$ cat src/rtl/tmds_pkg.sv
// Shared constants for the DVI TMDS channel encoder: symbol/disparity widths
// and the four fixed control-period symbols.
package tmds_pkg;

  localparam int SYM_W = 10;
  localparam int CNT_W = 6;

  localparam logic [SYM_W-1:0] TMDS_CTRL_00 = 10'h354;
  localparam logic [SYM_W-1:0] TMDS_CTRL_01 = 10'h0AB;
  localparam logic [SYM_W-1:0] TMDS_CTRL_10 = 10'h154;
  localparam logic [SYM_W-1:0] TMDS_CTRL_11 = 10'h2AB;

  function automatic logic [SYM_W-1:0] ctrl_symbol(input logic [1:0] c);
    logic [SYM_W-1:0] sym;
    case (c)
      2'b00:   sym = TMDS_CTRL_00;
      2'b01:   sym = TMDS_CTRL_01;
      2'b10:   sym = TMDS_CTRL_10;
      default: sym = TMDS_CTRL_11;
    endcase
    return sym;
  endfunction

endpackage

$ cat src/rtl/tmds_encoder_dvi_popcount8.sv
// Combinational population count of an 8-bit vector (result 0..8).
module popcount8 (
  input  logic [7:0] bits,
  output logic [3:0] count
);

  always_comb begin
    count = 4'd0;
    for (int i = 0; i < 8; i++) begin
      count = count + {3'b000, bits[i]};
    end
  end

endmodule

$ cat src/rtl/tmds_encoder_dvi.sv
// One DVI TMDS colour channel: stage 1 transition-minimises the byte, stage 2
// DC-balances it against the running disparity. Two-cycle fixed latency.
module tmds_encoder_dvi
  import tmds_pkg::*;
(
  input  logic             clk_pix,
  input  logic             rst_pix,
  input  logic             de,
  input  logic [7:0]       din,
  input  logic [1:0]       ctrl,
  output logic [SYM_W-1:0] tmds
);

  // ---------------- stage 1: transition minimisation ----------------
  logic [3:0] n1d;
  logic       use_xnor;
  logic [8:0] q_m_d, q_m_q;
  logic       de_d, de_q;
  logic [1:0] ctrl_d, ctrl_q;

  popcount8 u_pop_din (
    .bits  (din),
    .count (n1d)
  );

  always_comb begin
    use_xnor = (n1d > 4'd4) || ((n1d == 4'd4) && !din[0]);
    q_m_d    = 9'd0;
    q_m_d[0] = din[0];
    for (int i = 1; i < 8; i++) begin
      q_m_d[i] = use_xnor ? ~(q_m_d[i-1] ^ din[i]) : (q_m_d[i-1] ^ din[i]);
    end
    q_m_d[8] = ~use_xnor;
    de_d     = de;
    ctrl_d   = ctrl;
  end

  always_ff @(posedge clk_pix or posedge rst_pix) begin
    if (rst_pix) begin
      q_m_q  <= 9'd0;
      de_q   <= 1'b0;
      ctrl_q <= 2'b00;
    end else begin
      q_m_q  <= q_m_d;
      de_q   <= de_d;
      ctrl_q <= ctrl_d;
    end
  end

  // ---------------- stage 2: DC balance ----------------
  logic [3:0]              n1q, n0q;
  logic signed [CNT_W-1:0] disp_qm;
  logic signed [CNT_W-1:0] cnt_d, cnt_q;
  logic [SYM_W-1:0]        tmds_d, tmds_q;
  logic                    qm8;

  popcount8 u_pop_qm (
    .bits  (q_m_q[7:0]),
    .count (n1q)
  );

  assign n0q     = 4'd8 - n1q;
  assign qm8     = q_m_q[8];
  // Ones minus zeros of the byte; counts are widened unsigned before subtracting.
  assign disp_qm = $signed({2'b00, n1q}) - $signed({2'b00, n0q});

  always_comb begin
    cnt_d  = cnt_q;
    tmds_d = tmds_q;
    if (!de_q) begin
      cnt_d  = '0;
      tmds_d = ctrl_symbol(ctrl_q);
    end else if ((cnt_q == 0) || (n1q == n0q)) begin
      tmds_d = {~qm8, qm8, qm8 ? q_m_q[7:0] : ~q_m_q[7:0]};
      cnt_d  = qm8 ? (cnt_q + disp_qm) : (cnt_q - disp_qm);
    end else if (((cnt_q > 0) && (n1q > n0q)) || ((cnt_q < 0) && (n0q > n1q))) begin
      // Inverting the byte pulls disparity back toward zero.
      tmds_d = {1'b1, qm8, ~q_m_q[7:0]};
      cnt_d  = cnt_q + (qm8 ? 6'sd2 : 6'sd0) - disp_qm;
    end else begin
      tmds_d = {1'b0, qm8, q_m_q[7:0]};
      cnt_d  = cnt_q + disp_qm - (qm8 ? 6'sd0 : 6'sd2);
    end
  end

  always_ff @(posedge clk_pix or posedge rst_pix) begin
    if (rst_pix) begin
      cnt_q  <= '0;
      tmds_q <= TMDS_CTRL_00;
    end else begin
      cnt_q  <= cnt_d;
      tmds_q <= tmds_d;
    end
  end

  assign tmds = tmds_q;

endmodule

$ cat config.mk
export PLATFORM = asap7
export DESIGN_NAME = tmds_encoder_dvi
export DESIGN_NICKNAME = d
export VERILOG_FILES = /design/src/rtl/tmds_pkg.sv /design/src/rtl/tmds_encoder_dvi_popcount8.sv /design/src/rtl/tmds_encoder_dvi.sv
export SDC_FILE = /design/constraint.sdc
export NUM_CORES = 1
export LEC_CHECK = 0
export BUFFER_PORTS_ARGS = -buffer_cell BUFx2_ASAP7_75t_R
export CAP_MARGIN = 15
export CELL_PAD_IN_SITES_DETAIL_PLACEMENT = 0
export CELL_PAD_IN_SITES_GLOBAL_PLACEMENT = 1
export CORE_UTILIZATION = 50
export CORNER = BC
export DETAILED_ROUTE_END_ITERATION = 12
export PLACE_DENSITY = 0.94
export SYNTH_ARGS = -nofsm -noshare
export SYNTH_HDL_FRONTEND = slang
export SYNTH_SLANG_ARGS = --single-unit
$ cat constraint.sdc
# times in ps, capacitances in fF
create_clock -name clk_pix -period 1577 [get_ports clk_pix]
set_input_delay 78.85 -clock clk_pix [delete_from_list [all_inputs] [get_ports clk_pix]]
set_output_delay 78.85 -clock clk_pix [all_outputs]
set_load 0.5 [all_outputs]
==> results of run 1 <==
through the flow:
| stage | utilization | hold WS (ps) | cells | cell area, sq um | setup slack [ps] |
|---|---|---|---|---|---|
| final | 0.5797 | 34.78 | 332 | 36.28 | 975.8 |
| after global routing | 0.5797 | 32.37 | 332 | 36.28 | 956.4 |
| after CTS | 0.5797 | 34.10 | 332 | 36.28 | 976.5 |
| after detailed placement | 0.5750 | 38.70 | 328 | 35.98 | 980.4 |
| after global placement | 0.5750 | 37.72 | 328 | 35.98 | 998.7 |
| after floorplan | - | 36.14 | 256 | 33.46 | 1016 |
cell usage after synthesis (all sizes together):
master     number  area share
XNOR2          32        0.16
OA21            8       0.025
OR5             2      0.0072
FA             15       0.095
NOR2            8       0.022
BUF             8       0.024
AOI211          2       0.011
OR3             2      0.0054
AOI21           6       0.022
OR4             3      0.0095
AND3            6       0.016
AND2            7       0.019
AO21            9       0.025
OA211           4       0.014
AO32            3       0.011
MAJ             1      0.0041
NAND2          12       0.033
TIEHI           1      0.0014
AOI22           1      0.0045
DFFASRHQN      28        0.33
XOR2            7       0.035
OAI21          12       0.043
INV            45       0.061
AO22            1      0.0041
OA22            1      0.0045
NOR3            1      0.0050
OR2             4       0.011
routing by layer:
layer | wire [microns] | GRT usage | up-vias
M1 | - | - | 749
M2 | 182 | 0.1498 | 1103
M3 | 259 | 0.1376 | 113
M4 | 48 | 0.01837 | 10
M5 | 9 | 0.01447 | 0
M6 | 0 | 0 | 0
M7 | 0 | 0 | -
kinds of logic (layout without fill, tap and decap cells):
logic type | count (synthesis) | after routing | synth area share
compound gates | 47 | 47 | 0.1644
xor+xnor | 39 | 39 | 0.1938
fa+ha+maj | 16 | 16 | 0.09892
buf+inv | 53 | 71 | 0.08537
flops | 28 | 28 | 0.3288
other cells | 1 | 28 | 0.001355
simple gates | 45 | 45 | 0.1274
worst max-delay path, cell delays in order, from the launching register on:
cell and delay [ps]:
DFFASRHQNx1 61, FAx1 88, XNOR2x2 36, FAx1 45, INVx1 12, FAx1 34
XNOR2x2 33, AND3x1 23, NOR2x1 22, FAx1 34, FAx1 69, INVx1 12
OR4x1 29, OAI21x1 8, XNOR2x2 26, XNOR2x2 20, OA211x2 18, AO32x1 17
cell type report:
class | count | area share
Timing Repair Buffer | 22 | 0.04421
Clock buffer | 3 | 0.006029
Sequential cell | 28 | 0.2926
Clock inverter | 1 | 0.002010
Inverter | 45 | 0.05466
Tie cell | 28 | 0.03376
Tap cell | 58 | 0.04662
Multi-Input combinational cell | 147 | 0.5201
sequential cells by signal, summed over array words and instances, names as in the netlist:
register and count:
de_q 1, ctrl_q 2, q_m_q 9, cnt_q 6, tmds 10
final timing paths:
kind | depth (start not counted) | from | endpoint
hold / removal | 1 | de | de_q
setup / recovery | 17 | q_m_q[0] | cnt_q[5]
hold reg to reg | 1 | cnt_q[0] | cnt_q[0]
min in group asynchronous | 2 | rst_pix | cnt_q[5]
setup reg to reg | 17 | q_m_q[0] | cnt_q[5]
max in group asynchronous | 2 | rst_pix | tmds[4]
==> flow_metrics.py, run 1 <==
metrics = {
    "outcome": {
        "status": "finished clean",
    },
    "sta": {
        "fin_crit_ps": 601.2,
        "rsz0062_at_grt": "no",
        "setup_violations": 0,
        "worstMarginPinSlew_ps": 175.2,
        "fin_worst_skew_ps": 4.188,
        "max_freq_mhz": 1663,
        "finalCritPeriodShare": 0.3812,
        "relSlewSlack": 0.4526,
        "tns_ps": 0,
        "slew_violations": 0,
        "hold_viol": 0,
    },
    "placed_design": {
        "hpwl_microns": 419.6,
        "gp_congestion": 0.5991,
        "port_buffers": 22,
    },
    "cts": {
        "cts_tree": "done",
        "insertion_delay_ps": 40,
        "cts_made_buffers": 3,
        "clock-sinks": 28,
        "postCtsSetupBuffers": 0,
        "cts.clk_slew.worst_paths_ps": 36,
        "hold_buffers": 0,
        "post_cts_resized": 0,
        "cts.path.max_buffers": 2,
        "cts_root_buf": "BUFx2",
        "h-tree-depth": 1,
    },
    "grt": {
        "grt_pass1_vias": 1897,
        "grt_max_degree": 29,
        "grt_use_total": 0.06608,
        "grt-ovfl-total": 0,
        "grt_pass1_wl_microns": 865,
    },
    "layout": {
        "fillCellCount": 326,
        "syn2layout_area_growth_pct": 12.38,
        "layout.nets": 303,
        "drive_above_1_share": 0.3358,
        "layout_commonest_cell": "INVx1",
        "final_cell_mix": "44 x INVx1, 32 x XNOR2x2, 28 x DFFASRHQNx1, 28 x TIEHIx1, 25 x BUFx2",
        "seq_area_sq_um": 10.61,
        "multi_input_area_sq_um": 18.87,
        "diodes": 0,
    },
    "route": {
        "num_vias": 1975,
        "wl_per_cell_microns": 1.506,
        "wl_microns": 500,
        "antenna_left": 0,
        "drt-vias-per-instance": 5.949,
        "drc": 0,
        "drt_iter0_drc": 60,
        "drt_first_pass_iters": 3,
    },
    "logic_synthesis": {
        "yosysSeqAreaShare": 0.3288,
        "syn_area_sq_um": 32.28,
        "ys_ff_latch": 28,
        "yosysWarningCount": 1,
        "synth.distinct_cells": 31,
        "syn_avg_cell_area_sq_um": 0.1410,
        "synthCells": 229,
    },
    "floorplanning": {
        "start_util": 0.5158,
        "die_y_microns": 10.03,
        "die_x_microns": 10.03,
        "rows": 29,
        "die-area_sq_um": 100.7,
        "ios": 23,
        "fp.coreArea_sq_um": 62.58,
    },
    "critical_path": {
        "end_kind": "register",
        "reg2reg_slack_ps": 976,
        "cp_max_fo": 6,
        "critPathRequiredTime_ps": 1604,
        "critical_path_class": "reg -> reg",
        "arrival_ps": 628,
        "cp-start-kind": "register",
    },
    "run": {
        "cap_violations": 0,
    },
    "min_path": {
        "hold_path.class": "in -> reg",
    },
}
Power of run 1 is not shown: default switching activity piles up to over one toggle a cycle in this logic, so the estimate is an artifact.
==> run 2: changes to the inputs <==
--- a/config.mk
+++ b/config.mk
@@ -9,10 +9,10 @@
 export CAP_MARGIN = 15
 export CELL_PAD_IN_SITES_DETAIL_PLACEMENT = 0
 export CELL_PAD_IN_SITES_GLOBAL_PLACEMENT = 1
-export CORE_UTILIZATION = 50
+export CORE_UTILIZATION = 48
 export CORNER = BC
 export DETAILED_ROUTE_END_ITERATION = 12
-export PLACE_DENSITY = 0.94
+export PLACE_DENSITY = 0.91
 export SYNTH_ARGS = -nofsm -noshare
 export SYNTH_HDL_FRONTEND = slang
 export SYNTH_SLANG_ARGS = --single-unit
==> constraint.sdc (replaced) <==
# times in ps, capacitances in fF
create_clock -name clk_pix -period 555 [get_ports clk_pix]
set_input_delay 27.75 -clock clk_pix [delete_from_list [all_inputs] [get_ports clk_pix]]
set_output_delay 27.75 -clock clk_pix [all_outputs]
set_load 0.5 [all_outputs]
==> run 2 against run 1 <==
  * Worst setup slack lost 950 ps
  * Global-route usage is essentially flat
  * Critical endpoint unchanged
  * Via count grew 1.2%
  * Critical path type unchanged
==> flow_metrics.py, run 2 (same netlist as run 1, synthesis figures left out) <==
metrics = {
    "min_path": {
        "hold_path.class": "in -> reg",
    },
    "cts": {
        "h-tree-depth": 1,
        "post_cts_resized": 0,
        "cts.clk_slew.worst_paths_ps": 32,
        "cts.path.max_buffers": 2,
        "cts_tree": "done",
        "cts_made_buffers": 3,
        "clock-sinks": 28,
        "cts_root_buf": "BUFx2",
        "insertion_delay_ps": 39,
    },
    "route": {
        "wl_microns": 491,
        "drt-vias-per-instance": 5.775,
        "route.layer.m2.wl_microns": 168,
        "num_vias": 1998,
        "drt_iter0_drc": 64,
        "drc": 0,
        "drt_first_pass_iters": 5,
        "wl_m4_microns": 45,
        "wl_per_cell_microns": 1.419,
        "antenna_left": 0,
        "wl_m3_microns": 269,
    },
    "floorplanning": {
        "start_util": 0.4887,
        "fp.coreArea_sq_um": 66.05,
        "rows": 30,
        "die_x_microns": 10.20,
        "die_y_microns": 10.20,
        "ios": 23,
        "die-area_sq_um": 104.0,
    },
    "sta": {
        "hold-worst-slack_ps": 5.063,
        "fin_crit_ps": 526.0,
        "worstMarginPinSlew_ps": 175.7,
        "finalCritPeriodShare": 0.9477,
        "setup_violations": 0,
        "max_freq_mhz": 1901,
        "hold_viol": 0,
        "rsz0062_at_grt": "no",
        "fin_worst_skew_ps": 5.060,
        "slew_violations": 0,
        "tns_ps": 0,
        "relSlewSlack": 0.4510,
        "setup_slack_ps": 29.01,
    },
    "layout": {
        "layout_commonest_cell": "INVx1",
        "fillCellCount": 363,
        "finalInstanceArea_sq_um": 37.37,
        "final_cell_mix": "44 x INVx1, 33 x BUFx2, 32 x XNOR2x2",
        "diodes": 0,
        "largest_reg_flops": 10,
        "syn2layout_area_growth_pct": 15.76,
        "drive_above_1_share": 0.3636,
        "layout.nets": 315,
    },
    "critical_path": {
        "cp-start-kind": "register",
        "critPathRequiredTime_ps": 581,
        "cp_max_fo": 5,
        "arrival_ps": 552,
        "critical_path_class": "reg -> reg",
        "end_kind": "register",
    },
    "placed_design": {
        "port_buffers": 22,
        "placed_area_sq_um": 36.30,
        "pre_cts_slack_ps": 17.23,
        "hpwl_microns": 423.8,
        "gp_congestion": 0.5903,
    },
    "grt": {
        "grt_use_total": 0.06583,
        "grt-ovfl-total": 0,
        "grt_pass1_vias": 1973,
        "grt_max_degree": 29,
        "grt_pass1_wl_microns": 869,
    },
    "outcome": {
        "status": "finished clean",
    },
    "run": {
        "cap_violations": 0,
    },
}
[run 2: cell types whose count changed in the layout (fill, tap and decap cells not counted)]
cell	previous run	this run
INVx3	1	0
BUFx8	0	1
BUFx2	25	33
BUFx3	0	4
[run 2: path summary, 6_finish.rpt]
check                      slack (ps)        to      from  depth (start not counted)
setup / recovery                   29  cnt_q[5]  q_m_q[0]                         18
hold / removal                      5  q_m_q[6]    din[6]                          2
setup reg to reg                   29  cnt_q[5]  q_m_q[0]                         18
hold reg to reg                    37  cnt_q[0]  cnt_q[0]                          1
max in group asynchronous         466   tmds[6]   rst_pix                          2
min in group asynchronous          28  cnt_q[4]   rst_pix                          2
[run 2: critical path: stages, from the launching register on]
cell         delay [ps]
DFFASRHQNx1          60
FAx1                 55
XNOR2x2              32
FAx1                 49
INVx1                14
FAx1                 19
XNOR2x2              29
AND3x1               23
NOR2x1               20
FAx1                 32
FAx1                 38
BUFx3                20
INVx1                 6
OR4x1                27
OAI21x1               7
XNOR2x2              26
XNOR2x2              20
OA211x2              17
AO32x1               17
[run 2: timing repair]
| item | in CTS | in global routing |
|---|---|---|
| setup endpoints to repair | 0 | 1 |
| hold buffers | 7 | 1 |
| setup buffers | 0 | 1 |
| hold endpoints to repair | 4 | 1 |
[run 2: metrics by stage]
stage	cells	utilization
2_1_floorplan	256	-
3_3_place_gp	333	0.5497
3_5_place_dp	333	0.5497
4_1_cts	344	0.5634
5_1_grt	346	0.5658
6_report	346	0.5658
[run 2: final cells by class]
class                           instances  area, sq um  share of cell area
Inverter                               45        1.983             0.05306
Tap cell                               60        1.750             0.04682
Multi-Input combinational cell        147        18.87              0.5049
Sequential cell                        28        10.61              0.2840
Timing Repair Buffer                   34        2.537             0.06789
Tie cell                               28        1.225             0.03277
Clock buffer                            4       0.3937             0.01053
[run 2: per-layer routing]
layer	track usage	share of wire
M2	0.1429	0.34
M3	0.1464	0.55
M4	0.01803	0.092
M5	0.01084	0.016
M6	0	0
M7	0	0
Power of run 2 is left out for the same reason.
==> run 3: changes to the inputs <==
--- a/config.mk
+++ b/config.mk
@@ -12,7 +12,7 @@
 export CORE_UTILIZATION = 48
 export CORNER = BC
 export DETAILED_ROUTE_END_ITERATION = 12
-export PLACE_DENSITY = 0.91
+export PLACE_DENSITY_LB_ADDON = 0.1
 export SYNTH_ARGS = -nofsm -noshare
 export SYNTH_HDL_FRONTEND = slang
 export SYNTH_SLANG_ARGS = --single-unit
==> run 3 against run 2 <==
  * First-iteration DRC count shrank 27%
  * Critical path depth is the same
  * Worst setup slack worse by 4.6 ps
  * Critical path type unchanged
  * Core utilization grew 0.86 points
  * Critical endpoint unchanged
  * Clock-buffer cell count decreased by 1
==> flow_metrics.py, run 3 (same netlist as run 1, synthesis figures left out) <==
metrics = {
    "floorplanning": {
        "start_util": 0.4887,
        "die_x_microns": 10.20,
        "rows": 30,
        "die-area_sq_um": 104.0,
        "fp.coreArea_sq_um": 66.05,
        "ios": 23,
        "die_y_microns": 10.20,
    },
    "route": {
        "antenna_left": 0,
        "num_vias": 2019,
        "drt_iter0_drc": 47,
        "drt-vias-per-instance": 5.720,
        "drc": 0,
        "wl_microns": 512,
        "wl_per_cell_microns": 1.450,
        "drt_first_pass_iters": 3,
    },
    "layout": {
        "syn2layout_area_growth_pct": 17.53,
        "layout.nets": 322,
        "drive_above_1_share": 0.3823,
        "finalInstanceArea_sq_um": 37.94,
        "layout_commonest_cell": "INVx1",
        "largest_reg_flops": 10,
        "diodes": 0,
        "final_cell_mix": "44 x INVx1, 33 x BUFx2, 32 x XNOR2x2",
    },
    "sta": {
        "hold_viol": 0,
        "hold-worst-slack_ps": 3.257,
        "tns_ps": 0,
        "worstMarginPinSlew_ps": 178.9,
        "relSlewSlack": 0.4410,
        "rsz0062_at_grt": "no",
        "finalCritPeriodShare": 0.9559,
        "max_freq_mhz": 1885,
        "slew_violations": 0,
        "fin_worst_skew_ps": 3.777,
        "setup_slack_ps": 24.45,
        "setup_violations": 0,
        "fin_crit_ps": 530.5,
    },
    "placed_design": {
        "placed_area_sq_um": 36.30,
        "gp_congestion": 0.5422,
        "pre_cts_slack_ps": 17.18,
        "hpwl_microns": 410,
        "port_buffers": 22,
    },
    "critical_path": {
        "path_cells": "FAx1, XNOR2x2, FAx1, INVx1, FAx1, XNOR2x2, AND3x1, NOR2x2, FAx1, FAx1, BUFx3, INVx1, OR4x1, OAI21x1, XNOR2x2, XNOR2x2, OA211x2, AO32x1",
        "arrival_ps": 556,
        "critPathRequiredTime_ps": 580,
        "worstRegToRegCells": 18,
        "cp-start-kind": "register",
        "critPathTopFamily": "adder cells",
        "end_kind": "register",
        "critical_path_class": "reg -> reg",
        "cp_slowest_stage_delay_ps": 59,
        "reg2reg_slack_ps": 24,
        "worstReg2RegStart": "q_m_q[0]",
        "crit_top_cell": "FAx1",
        "r2r-end": "cnt_q[5]",
        "cp_max_fo": 5,
        "crit_slowest_cell": "DFFASRHQNx1",
        "path_buf_inv": 3,
    },
    "min_path": {
        "hold_depth": 2,
        "hold_path.class": "in -> reg",
        "hold_start": "din[6]",
        "holdPathEnd": "q_m_q[6]",
    },
    "grt": {
        "grt-ovfl-total": 0,
        "grt_pass1_vias": 1829,
        "grt_pass1_wl_microns": 848,
        "grt_use_total": 0.06382,
        "grt_max_degree": 29,
    },
    "run": {
        "cap_violations": 0,
    },
    "cts": {
        "cts.clk_slew.worst_paths_ps": 36,
        "cts_made_buffers": 3,
        "insertion_delay_ps": 39,
        "cts_root_buf": "BUFx2",
        "clock-sinks": 28,
        "cts.path.max_buffers": 2,
        "h-tree-depth": 1,
        "cts_tree": "done",
    },
    "outcome": {
        "status": "finished clean",
    },
}
-- run 3: worst max path at each step --
stage,start,endpoint,slack [ps],depth (start not counted)
2_1_floorplan,q_m_q[0],cnt_q[5],-4,15
3_3_place_gp,q_m_q[0],cnt_q[5],25,18
3_5_place_dp,q_m_q[0],cnt_q[5],17,18
4_1_cts,q_m_q[0],cnt_q[5],8,18
5_1_grt,q_m_q[0],cnt_q[5],5,18
6_report,q_m_q[0],cnt_q[5],24,18
-- run 3: layer usage --
layer  vias to the layer above  share of wire  wire, microns  global-route usage
M1                         787              -              -                   -
M5                           0          0.023             12             0.01710
M3                          97           0.48            248              0.1173
M7                           -              0              0                   0
M2                        1124           0.40            203              0.1631
M6                           0              0              0                   0
M4                          11          0.090             46             0.01643
-- run 3: repair_timing --
| action | 4_1_cts | 5_1_grt |
|---|---|---|
| gates resized for setup | 0 | 1 |
| endpoints found under the hold margin | 4 | 0 |
| setup endpoints to repair | 0 | 1 |
| setup buffers | 0 | 8 |
| hold buffers | 8 | 0 |
-- run 3: metrics by stage --
stage,util,std cells
final,0.5744,353
after global routing,0.5744,353
after CTS,0.5629,345
after detailed placement,0.5497,333
after global placement,0.5497,333
after floorplan,-,256
-- run 3: cell type report --
type	instances	area, sq um
Timing Repair Buffer	41	3.149
Tie cell	28	1.225
Fill cell	354	28.11
Inverter	45	1.983
Sequential cell	28	10.61
Tap cell	60	1.750
Clock inverter	1	0.07290
Multi-Input combinational cell	147	18.92
Clock buffer	3	0.2187
-- run 3: worst register-to-register path, delay by kind of cell, from the launching register on --
kind | cells | stage delay (ps)
and+or+nand+nor | 3 | 71
DFF | 1 | 59
xor gates and xnor gates | 4 | 108
buffers and inverters | 3 | 38
adders and majority gates | 5 | 199
AOI/OAI and AO/OA | 3 | 43
Power of run 3 is left out for the same reason.
